==> config.mk <==
export PLATFORM = asap7
export DESIGN_NAME = hazard_ctrl_flat
export DESIGN_NICKNAME = d
export VERILOG_FILES = /design/src/rtl/hazard_pkg.sv /design/src/rtl/hazard_ctrl_if.sv /design/src/rtl/hazard_perf_cnt.sv /design/src/rtl/hazard_ctrl.sv /design/src/flat_wrapper.sv
export SDC_FILE = /design/constraint.sdc
export NUM_CORES = 1
export LEC_CHECK = 0
export BUFFER_PORTS_ARGS = -buffer_cell BUFx2_ASAP7_75t_R
export CORE_UTILIZATION = 46
export CORNER = WC
export DETAILED_ROUTE_END_ITERATION = 10
export GPL_TIMING_DRIVEN = 0
export PLACE_DENSITY = 0.88
export SYNTH_ARGS = -nofsm -noshare
export SYNTH_HDL_FRONTEND = slang
export SYNTH_SLANG_ARGS = --single-unit
export TNS_END_PERCENT = 20
==> constraint.sdc <==
# times in ps, capacitances in fF
create_clock -name CLK -period 418 [get_ports CLK]
set_input_delay 83.6 -clock CLK [delete_from_list [all_inputs] [get_ports CLK]]
set_output_delay 83.6 -clock CLK [all_outputs]
set_load 2 [all_outputs]
==> src/rtl/hazard_pkg.sv <==
// Shared types and constants for the pipeline hazard controller.
// Optional performance counters are enabled with the HAZARD_PERF_CNT_EN macro.
package hazard_pkg;

    typedef enum logic [1:0] {
        S_RUN   = 2'd0,
        S_DRAIN = 2'd1,
        S_HALT  = 2'd2
    } state_e;

    localparam logic [4:0] REG_ZERO = 5'd0;

    // Load-use hazard: a load in EX writes a register that the ID instruction really reads.
    // Writes to x0 never create a dependency.
    function automatic logic is_loaduse(
        input logic       mem_read,
        input logic [4:0] wa,
        input logic [4:0] ra1,
        input logic [4:0] ra2,
        input logic       use_ra1,
        input logic       use_ra2
    );
        return mem_read && (wa != REG_ZERO) &&
               ((use_ra1 && (ra1 == wa)) || (use_ra2 && (ra2 == wa)));
    endfunction

endpackage

==> src/rtl/hazard_ctrl_if.sv <==
// Hazard-controller bus: pipeline status in, pipeline register controls out.
// The perf counter outputs (and CNT_W) exist only with HAZARD_PERF_CNT_EN.
interface hazard_ctrl_if
`ifdef HAZARD_PERF_CNT_EN
    #(parameter int CNT_W = 32)
`endif
    ;
    logic       MemRead_IDEX;
    logic [4:0] WA_IDEX;
    logic [4:0] RF_RA1;
    logic [4:0] RF_RA2;
    logic       UseRA1;
    logic       UseRA2;
    logic       RedirectEX;
    logic       isHalt_ID;
    logic       MemStall;
    logic       PCWrite;
    logic       IFID_Write;
    logic       IFID_Flush;
    logic       IDEX_Flush;
    logic       PipeFreeze;
    logic       HALTED;
`ifdef HAZARD_PERF_CNT_EN
    logic [CNT_W-1:0] CntLoadUse;
    logic [CNT_W-1:0] CntFlush;
    logic [CNT_W-1:0] CntMemStall;

    modport master (
        output MemRead_IDEX, WA_IDEX, RF_RA1, RF_RA2, UseRA1, UseRA2,
               RedirectEX, isHalt_ID, MemStall,
        input  PCWrite, IFID_Write, IFID_Flush, IDEX_Flush, PipeFreeze, HALTED,
               CntLoadUse, CntFlush, CntMemStall
    );
    modport slave (
        input  MemRead_IDEX, WA_IDEX, RF_RA1, RF_RA2, UseRA1, UseRA2,
               RedirectEX, isHalt_ID, MemStall,
        output PCWrite, IFID_Write, IFID_Flush, IDEX_Flush, PipeFreeze, HALTED,
               CntLoadUse, CntFlush, CntMemStall
    );
`else
    modport master (
        output MemRead_IDEX, WA_IDEX, RF_RA1, RF_RA2, UseRA1, UseRA2,
               RedirectEX, isHalt_ID, MemStall,
        input  PCWrite, IFID_Write, IFID_Flush, IDEX_Flush, PipeFreeze, HALTED
    );
    modport slave (
        input  MemRead_IDEX, WA_IDEX, RF_RA1, RF_RA2, UseRA1, UseRA2,
               RedirectEX, isHalt_ID, MemStall,
        output PCWrite, IFID_Write, IFID_Flush, IDEX_Flush, PipeFreeze, HALTED
    );
`endif
endinterface

==> src/rtl/hazard_perf_cnt.sv <==
// One saturating event counter; sticks at all-ones instead of wrapping.
module hazard_perf_cnt
    import hazard_pkg::*;
#(
    parameter int CNT_W = 32
) (
    input  logic             CLK,
    input  logic             RST,
    input  logic             inc,
    output logic [CNT_W-1:0] value
);

    logic [CNT_W-1:0] value_q;
    logic [CNT_W-1:0] value_d;

    // Next value: increment on an event unless already saturated.
    always_comb begin
        value_d = value_q;
        if (inc && (value_q != {CNT_W{1'b1}})) begin
            value_d = value_q + CNT_W'(1);
        end else begin
            value_d = value_q;
        end
    end

    // Counter register with asynchronous clear.
    always_ff @(posedge CLK or posedge RST) begin
        if (RST) begin
            value_q <= {CNT_W{1'b0}};
        end else begin
            value_q <= value_d;
        end
    end

    assign value = value_q;

endmodule

==> src/rtl/hazard_ctrl.sv <==
// Hazard/sequencing controller for the 5-stage core: load-use bubble, redirect flush,
// memory-stall freeze and HALT drain. Outputs are combinational from state and inputs.
// Define HAZARD_PERF_CNT_EN to add the load-use / flush / mem-stall counters.
module hazard_ctrl
    import hazard_pkg::*;
#(
    parameter int DRAIN_CYC = 4
`ifdef HAZARD_PERF_CNT_EN
    ,
    parameter int CNT_W = 32
`endif
) (
    input  logic CLK,
    input  logic RST,
    hazard_ctrl_if.slave bus
);

    // Drain counter counts completed drain cycles; DRAIN_CYC is expected to be >= 2.
    localparam int DW = (DRAIN_CYC > 2) ? $clog2(DRAIN_CYC) : 1;
    localparam logic [DW-1:0] DRAIN_LAST = DW'(DRAIN_CYC - 1);

    state_e        state_q;
    state_e        state_d;
    logic [DW-1:0] cnt_q;
    logic [DW-1:0] cnt_d;
    logic [DW-1:0] cnt_inc_s;
    logic          loaduse_s;
    logic          bubble_s;
    logic          flush_s;

    assign loaduse_s = is_loaduse(bus.MemRead_IDEX, bus.WA_IDEX, bus.RF_RA1, bus.RF_RA2,
                                  bus.UseRA1, bus.UseRA2);
    assign cnt_inc_s = cnt_q + DW'(1);

    // Next state and pipeline controls, by priority MemStall > RedirectEX > loaduse > HALT.
    always_comb begin
        state_d        = state_q;
        cnt_d          = cnt_q;
        bus.PCWrite    = 1'b1;
        bus.IFID_Write = 1'b1;
        bus.IFID_Flush = 1'b0;
        bus.IDEX_Flush = 1'b0;
        bus.PipeFreeze = 1'b0;
        bus.HALTED     = 1'b0;
        bubble_s       = 1'b0;
        flush_s        = 1'b0;
        case (state_q)
            S_HALT: begin
                bus.HALTED     = 1'b1;
                bus.PCWrite    = 1'b0;
                bus.IFID_Write = 1'b0;
                bus.PipeFreeze = 1'b1;
            end
            S_RUN, S_DRAIN: begin
                if (bus.MemStall) begin
                    // Whole pipe frozen; FSM and counter hold, pending events re-evaluated later.
                    bus.PCWrite    = 1'b0;
                    bus.IFID_Write = 1'b0;
                    bus.PipeFreeze = 1'b1;
                end else if (bus.RedirectEX) begin
                    // Wrong-path IF and ID discarded; a HALT being drained was also wrong-path.
                    bus.IFID_Flush = 1'b1;
                    bus.IDEX_Flush = 1'b1;
                    flush_s        = 1'b1;
                    state_d        = S_RUN;
                    cnt_d          = {DW{1'b0}};
                end else if (state_q == S_DRAIN) begin
                    // Stop fetching and let the instructions ahead of the HALT retire.
                    bus.PCWrite    = 1'b0;
                    bus.IFID_Write = 1'b0;
                    bus.IFID_Flush = 1'b1;
                    cnt_d          = cnt_inc_s;
                    if (cnt_inc_s == DRAIN_LAST) begin
                        state_d = S_HALT;
                    end else begin
                        state_d = S_DRAIN;
                    end
                end else if (loaduse_s) begin
                    // Hold PC and IF/ID for one cycle, bubble into EX.
                    bus.PCWrite    = 1'b0;
                    bus.IFID_Write = 1'b0;
                    bus.IDEX_Flush = 1'b1;
                    bubble_s       = 1'b1;
                end else if (bus.isHalt_ID) begin
                    state_d = S_DRAIN;
                    cnt_d   = {DW{1'b0}};
                end else begin
                    state_d = S_RUN;
                end
            end
            default: begin
                state_d = S_RUN;
                cnt_d   = {DW{1'b0}};
            end
        endcase
    end

    // State and drain counter registers with asynchronous reset.
    always_ff @(posedge CLK or posedge RST) begin
        if (RST) begin
            state_q <= S_RUN;
            cnt_q   <= {DW{1'b0}};
        end else begin
            state_q <= state_d;
            cnt_q   <= cnt_d;
        end
    end

`ifdef HAZARD_PERF_CNT_EN
    hazard_perf_cnt #(.CNT_W(CNT_W)) u_cnt_loaduse (
        .CLK(CLK), .RST(RST), .inc(bubble_s), .value(bus.CntLoadUse)
    );
    hazard_perf_cnt #(.CNT_W(CNT_W)) u_cnt_flush (
        .CLK(CLK), .RST(RST), .inc(flush_s), .value(bus.CntFlush)
    );
    hazard_perf_cnt #(.CNT_W(CNT_W)) u_cnt_memstall (
        .CLK(CLK), .RST(RST), .inc(bus.MemStall), .value(bus.CntMemStall)
    );
`else
    logic unused_s;
    assign unused_s = bubble_s ^ flush_s;
`endif

endmodule

==> src/flat_wrapper.sv <==
// flat-port wrapper written by rule: the top's interface ports become plain ports
module hazard_ctrl_flat import hazard_pkg::*;
#(
    parameter int DRAIN_CYC = 4

)
  (CLK, RST, bus_MemRead_IDEX, bus_WA_IDEX, bus_RF_RA1, bus_RF_RA2, bus_UseRA1, bus_UseRA2, bus_RedirectEX, bus_isHalt_ID, bus_MemStall, bus_PCWrite, bus_IFID_Write, bus_IFID_Flush, bus_IDEX_Flush, bus_PipeFreeze, bus_HALTED);
  hazard_ctrl_if bus_i ();
  input  logic CLK;
  input  logic RST;
  input wire logic [$bits(bus_i.MemRead_IDEX)-1:0] bus_MemRead_IDEX;
  input wire logic [$bits(bus_i.WA_IDEX)-1:0] bus_WA_IDEX;
  input wire logic [$bits(bus_i.RF_RA1)-1:0] bus_RF_RA1;
  input wire logic [$bits(bus_i.RF_RA2)-1:0] bus_RF_RA2;
  input wire logic [$bits(bus_i.UseRA1)-1:0] bus_UseRA1;
  input wire logic [$bits(bus_i.UseRA2)-1:0] bus_UseRA2;
  input wire logic [$bits(bus_i.RedirectEX)-1:0] bus_RedirectEX;
  input wire logic [$bits(bus_i.isHalt_ID)-1:0] bus_isHalt_ID;
  input wire logic [$bits(bus_i.MemStall)-1:0] bus_MemStall;
  output wire logic [$bits(bus_i.PCWrite)-1:0] bus_PCWrite;
  output wire logic [$bits(bus_i.IFID_Write)-1:0] bus_IFID_Write;
  output wire logic [$bits(bus_i.IFID_Flush)-1:0] bus_IFID_Flush;
  output wire logic [$bits(bus_i.IDEX_Flush)-1:0] bus_IDEX_Flush;
  output wire logic [$bits(bus_i.PipeFreeze)-1:0] bus_PipeFreeze;
  output wire logic [$bits(bus_i.HALTED)-1:0] bus_HALTED;
  assign bus_i.MemRead_IDEX = bus_MemRead_IDEX;
  assign bus_i.WA_IDEX = bus_WA_IDEX;
  assign bus_i.RF_RA1 = bus_RF_RA1;
  assign bus_i.RF_RA2 = bus_RF_RA2;
  assign bus_i.UseRA1 = bus_UseRA1;
  assign bus_i.UseRA2 = bus_UseRA2;
  assign bus_i.RedirectEX = bus_RedirectEX;
  assign bus_i.isHalt_ID = bus_isHalt_ID;
  assign bus_i.MemStall = bus_MemStall;
  assign bus_PCWrite = bus_i.PCWrite;
  assign bus_IFID_Write = bus_i.IFID_Write;
  assign bus_IFID_Flush = bus_i.IFID_Flush;
  assign bus_IDEX_Flush = bus_i.IDEX_Flush;
  assign bus_PipeFreeze = bus_i.PipeFreeze;
  assign bus_HALTED = bus_i.HALTED;
  hazard_ctrl #(.DRAIN_CYC(DRAIN_CYC)) u_core (.CLK(CLK), .RST(RST), .bus(bus_i));
endmodule
==> flow_summary.yaml, run 1 <==
floorplan:
  die_h_um: 6.055
  start_util_pct: 50.10
  fp-row-count: 14
  core_area_um2: 15.10
  die_w_um: 6.055
  ioPinCount: 29
  die_area_um2: 36.66
grt:
  grt.busiest_layer: "M3"
  grt_util_m2_pct: 10.75
  first_global_vias: 733
  globalRouteTotalUtil_pct: 6.488
  grt_use_m4_pct: 4.773
  use_m3_pct: 12.80
  grt_pass1_wl_um: 290
  grt_max_degree: 11
  grt.overflow.total: 0
setup_path:
  end_kind: "primary output"
  crit_fanout: 3
  crit_required_ps: 334
  critical_path_arrival_ps: 379
  reg2reg_slack_ps: 84
  cp-start-kind: "input port"
  path_class: "input port to primary output"
  r2r_cells: 5
clocking:
  hold_buffers: 0
  clkTransAtPathRegs_ps: 16
  cts_max_level: 1
  cts-buffers-inserted: 3
  clk_latency_ps: 52
  clockRootBuffer: "BUFx2"
  clockBufferDepth: 2
  cts_tree: "done"
  cts.sinks: 4
routing:
  postRouteAntennaNets: 0
  vias: 727
  vias_per_cell: 5.724
  wirelength_um: 174
  drt-pass1-iter-count: 2
  first_iter_violations: 10
  wire_per_inst_um: 1.370
  drcViolationCount: 0
placement:
  dpl.cell_count: 123
  gp_congestion: 0.4717
  place_ws_ps: -64.64
  port_buffers: 28
  post-dp-hpwl_um: 148.3
sta:
  finalCriticalPeriod_ps: 462.3
  setup_viol: 3
  fin_ws_ps: -44.31
  clock_skew_ps: 2.892
  slew_violations: 0
  fmaxAchievable_mhz: 2163
  finalCritPeriodShare_pct: 110.6
  tightest_slew_ps: 85.69
  relSlewSlack_pct: 73.22
  hold_viol: 0
  rsz0062_at_grt: "true"
final_layout:
  nets: 124
  n_antenna_cell: 0
  post-route-util_pct: 76.35
  layout-drive-gt1-share_pct: 56.57
  ff_latch_area_um2: 1.516
  final.fill_count: 86
  multi_input_area_um2: 5.278
  final-instance-count-excl-fill: 127
  areaGrowthSynthToFinish_pct: 52.41
job:
  max-cap-violations: 0
run_status:
  status: "complete, but fails checks"
  violations: "negative setup slack"
power:
  p_leak_nw: 129.7
  power_density_nw_per_um2: 3779
  vdd_ir_drop_max_v: 0.001015
synth:
  synthCells: 64
  ys_ff_latch: 4
  yosysSeqAreaShare_pct: 20.04
  syn_area_um2: 7.567
  synth_cell_types: 23
  syn_avg_cell_area_um2: 0.1182
  yosysWarnings: 1
hold_path:
  hp-class: "input port to async pin"
-- final timing paths --
path                                               startpoint                       endpoint
worst min-delay path                                      RST  u_core.state_q[1]$_DFFE_PP0P_
max in group asynchronous                                 RST    u_core.cnt_q[0]$_DFFE_PP0P_
worst min register to register    u_core.cnt_q[1]$_DFFE_PP0P_    u_core.cnt_q[1]$_DFFE_PP0P_
min in group CLK                  u_core.cnt_q[1]$_DFFE_PP0P_    u_core.cnt_q[1]$_DFFE_PP0P_
worst max-delay path                           bus_WA_IDEX[4]                    bus_PCWrite
worst max register to register  u_core.state_q[0]$_DFFE_PP0P_  u_core.state_q[0]$_DFFE_PP0P_
-- stage by stage --
stage | hold WS (ps) | TNS, ps | total power, W | cell area, um2
floorplan | 68.19 | -4.649 | 0.00002589 | 7.713
global placement | 95.37 | -152.9 | 0.00003188 | 10.57
detailed placement | 96.82 | -163.8 | 0.00003233 | 10.57
CTS | 42.15 | -124.7 | 0.00004342 | 11.47
global route | 40.14 | -140.9 | 0.00004572 | 11.53
finish | 41.91 | -110.0 | 0.00004358 | 11.53
-- cells by family (layout without fill, tap and decap cells) --
logic type | count (synthesis) | after routing | share of synthesized area, %
flip-flops | 4 | 4 | 20.04
AO/OA/AOI/OAI | 17 | 17 | 24.47
XOR/XNOR | 10 | 10 | 21.58
buffers and inverters | 13 | 45 | 9.634
other | 1 | 4 | 0.5780
AND/OR/NAND/NOR | 19 | 19 | 23.70
-- flip-flops by register name, summed over array words and instances, names as in the netlist --
register,count
u_core.cnt_q,2
u_core.state_q,2
-- layer usage --
metal | share of wire [%] | vias up | routed length (um)
M4 | 15 | 17 | 26
M7 | 0 | - | 0
M3 | 47 | 55 | 81
M5 | 9.8 | 0 | 17
M2 | 28 | 369 | 49
M6 | 0 | 0 | 0
M1 | - | 286 | -
-- Yosys cell counts --
library cell / n / area share, %
XOR2x1: 1 / 2.3
OR5x2: 1 / 1.7
INVx1: 8 / 4.6
DFFASRHQNx1: 4 / 20
AO32x1: 1 / 1.5
NAND2x1: 4 / 4.6
AOI211x1: 1 / 2.3
BUFx2: 4 / 3.9
OR4x1: 2 / 2.7
AOI21x1: 2 / 3.1
BUFx3: 1 / 1.2
XNOR2x1: 1 / 2.3
AND3x1: 5 / 5.8
AND2x2: 2 / 2.3
OAI21x1: 1 / 1.5
AO21x2: 1 / 1.3
OA211x2: 4 / 6.2
OA21x2: 2 / 2.7
OR5x1: 2 / 3.1
XOR2x2: 8 / 17
AO21x1: 5 / 5.8
TIEHIx1: 1 / 0.58
OR3x1: 3 / 3.5
-- repair_timing --
action | in CTS | in global routing
pin swaps | 8 | 4
gates resized for setup | 22 | 1
setup buffers | 1 | 0
setup endpoints to repair | 5 | 5
gates cloned | 0 | 0
-- worst max-delay path: stages --
cell and delay, ps:
BUFx12f 20, XOR2x2 38, OR4x1 58, OR3x1 53
AO21x1 36, AO21x1 34, BUFx3 29, BUFx6f 25
-- layout make-up --
type / count / area share (%)
tap: 28 / 7.080
clock buffer: 3 / 1.896
sequential: 4 / 13.15
inverter: 8 / 3.161
tie: 4 / 1.517
multi-input combinational: 46 / 45.76
buffer: 5 / 4.046
timing repair buffer: 29 / 23.39
-- cells in the final DEF (no fill, tap or decap) --
cell / netlist / final
AND2x2: 2 / 2
AND3x1: 5 / 5
AO21x1: 5 / 5
AO21x2: 1 / 1
AO32x1: 1 / 1
AOI211x1: 1 / 1
AOI21x1: 2 / 2
BUFx12f: 0 / 1
BUFx2: 4 / 26
BUFx3: 1 / 3
BUFx4f: 0 / 2
BUFx6f: 0 / 5
DFFASRHQNx1: 4 / 4
INVx1: 8 / 7
INVx2: 0 / 1
NAND2x1: 4 / 4
OA211x2: 4 / 4
OA21x2: 2 / 2
OAI21x1: 1 / 1
OR3x1: 3 / 3
OR4x1: 2 / 2
OR5x1: 2 / 2
OR5x2: 1 / 1
TIEHIx1: 1 / 4
XNOR2x1: 1 / 1
XOR2x1: 1 / 1
XOR2x2: 8 / 8
-- power by group --
group	switching [W]	total, W	internal (W)	leakage, nW
sequential	0.00000191	0.0000110	0.00000905	8.03
combinational	0.00000986	0.0000233	0.0000134	119
clock	0.00000366	0.00000927	0.00000561	2.83
total	0.0000154	0.0000436	0.0000280	130
No activity file was read; power rests on OpenSTA's default activity.
==> run 2: changes to the inputs <==
--- a/config.mk
+++ b/config.mk
@@ -5,12 +5,13 @@
 export SDC_FILE = /design/constraint.sdc
 export NUM_CORES = 1
 export LEC_CHECK = 0
-export BUFFER_PORTS_ARGS = -buffer_cell BUFx2_ASAP7_75t_R
-export CORE_UTILIZATION = 46
+export CORE_AREA = 1 1 5.1 5.3
 export CORNER = WC
 export DETAILED_ROUTE_END_ITERATION = 10
+export DIE_AREA = 0 0 6.1 6.3
+export DONT_BUFFER_PORTS = 1
 export GPL_TIMING_DRIVEN = 0
-export PLACE_DENSITY = 0.88
+export PLACE_DENSITY = 0.72
 export SYNTH_ARGS = -nofsm -noshare
 export SYNTH_HDL_FRONTEND = slang
 export SYNTH_SLANG_ARGS = --single-unit
==> run 2 against run 1 <==
Compared with the run above:
- the flow still finishes with violations (negative setup slack)
- fmax grew 8.4%
- non-clock buffer count shrank 29
- core utilization shrank 22 points
- global-route usage shrank 1.8 points
- critical endpoint unchanged
- largest power group unchanged
==> flow_summary.yaml, run 2 (synthesis results as in run 1) <==
clocking:
  clkTransAtPathRegs_ps: 14
  clockRootBuffer: "BUFx2"
  cts_max_level: 1
  cts-buffers-inserted: 3
  clk_latency_ps: 49
  cts_tree: "done"
  clockBufferDepth: 2
  cts.sinks: 4
floorplan:
  start_util_pct: 46.13
  die_area_um2: 38.43
  core_area_um2: 16.40
  fp-row-count: 15
  die_h_um: 6.300
  ioPinCount: 29
  die_w_um: 6.100
placement:
  gp_congestion: 0.4751
  port_buffers: 0
  dpl_cell_area_um2: 8.588
  post-dp-hpwl_um: 127.6
  place_ws_ps: -15.93
final_layout:
  areaGrowthSynthToFinish_pct: 17.73
  layout-drive-gt1-share_pct: 40.00
  post-route-util_pct: 54.31
  reg_top3: "u_core.cnt_q: 2 flops, u_core.state_q: 2 flops"
  nets: 95
  design_area_um2: 8.908
  ff_latch_area_um2: 1.516
  n_antenna_cell: 0
  layout_common_cells: "XOR2x2, INVx1, AND3x1, BUFx2"
  final_common_cell: "XOR2x2"
  final.fill_count: 92
  multi_input_area_um2: 5.293
power:
  clockPowerShare_pct: 24.0
  p_leak_nw: 85.26
  p_sw_share_pct: 34.79
  seqPwrFrac_pct: 29.8
  power_density_nw_per_um2: 4092
  power_switching_w: 0.00001268
  p_comb_share_pct: 46.2
  internal_power_w: 0.00002369
  vdd_ir_drop_max_v: 0.0008345
sta:
  setup_viol: 1
  fmaxAchievable_mhz: 2344
  hold_slack_ps: 18.20
  finalCritPeriodShare_pct: 102.0
  fin_ws_ps: -8.552
  finalCriticalPeriod_ps: 426.6
  hold_viol: 0
  tightest_slew_ps: 83.96
  slew_violations: 0
  clock_skew_ps: 1.787
  relSlewSlack_pct: 73.76
  rsz0062_at_grt: "true"
grt:
  grt.overflow.total: 0
  globalRouteTotalUtil_pct: 4.660
  grt_max_degree: 11
  grt.busiest_layer: "M3"
  use_m3_pct: 7.893
  grt_pass1_wl_um: 227
  grt_use_m4_pct: 2.523
  grt_util_m2_pct: 7.518
  first_global_vias: 590
hold_path:
  hp-class: "input port to async pin"
routing:
  first_iter_violations: 29
  vias_per_cell: 5.880
  postRouteAntennaNets: 0
  drcViolationCount: 0
  vias: 588
  wirelength_um: 142
  drt-pass1-iter-count: 2
  wire_per_inst_um: 1.420
setup_path:
  end_kind: "primary output"
  cp-start-kind: "input port"
  path_class: "input port to primary output"
  crit_fanout: 3
  critical_path_arrival_ps: 343
  crit_required_ps: 334
job:
  max-cap-violations: 0
run_status:
  status: "complete, but fails checks"
  violations: "negative setup slack"
==> run 2: cell count changes in the layout (fill, tap and decap cells not counted), sizes merged <==
cell,delta
BUF,-29
==> run 2: path summary, 6_finish.rpt <==
kind	from	endpoint	slack (ps)	cells past startpoint
min in group CLK	bus_MemStall	u_core.state_q[0]$_DFFE_PP0P_	73	2
worst min-delay path	RST	u_core.state_q[0]$_DFFE_PP0P_	18	1
worst max register to register	u_core.state_q[0]$_DFFE_PP0P_	u_core.state_q[0]$_DFFE_PP0P_	81	5
worst max-delay path	bus_WA_IDEX[3]	bus_PCWrite	-9	6
worst min register to register	u_core.cnt_q[1]$_DFFE_PP0P_	u_core.cnt_q[1]$_DFFE_PP0P_	96	1
max in group asynchronous	RST	u_core.cnt_q[0]$_DFFE_PP0P_	386	1
==> run 2: layout make-up <==
class,count,area share (%)
Multi-Input combinational cell,46,59.41
Sequential cell,4,17.02
Tap cell,30,9.820
Buffer,5,5.237
Inverter,8,4.092
Clock buffer,3,2.455
Tie cell,4,1.964
==> run 2: metrics by stage <==
step	instances	TNS, ps	total power (W)
floorplan	67	-4.649	0.00002589
detailed placement	97	-15.93	0.00002728
finish	100	-8.552	0.00003645
global placement	97	-14.51	0.00002697
CTS	100	-11.74	0.00003634
global route	100	-21.12	0.00003827
==> run 2: critical path, stage by stage <==
cell and delay, ps:
XOR2x2 35, OR4x1 58, OR3x1 53, AO21x1 36, AO21x2 45, BUFx6f 31
==> run 2: power groups by stage <==
stage,sequential (W),combinational [W],clock [W]
floorplan,0.0000107,0.0000152,0
global placement,0.0000108,0.0000161,0
detailed placement,0.0000109,0.0000164,0
CTS,0.0000109,0.0000166,0.00000893
global route,0.0000111,0.0000177,0.00000949
finish,0.0000109,0.0000168,0.00000875
==> run 2: what timing repair did <==
action	4_1_cts	5_1_grt
setup buffers	0	0
hold endpoints to repair	0	0
setup endpoints to repair	2	2
resized for setup	3	1
hold buffers	0	0
==> run 2: layer usage <==
metal | wire, um | vias up | share of wire, %
M1 | - | 227 | -
M2 | 39 | 294 | 27
M3 | 60 | 48 | 42
M4 | 19 | 19 | 13
M5 | 22 | 0 | 15
M6 | 0 | 0 | 0
M7 | 0 | - | 0
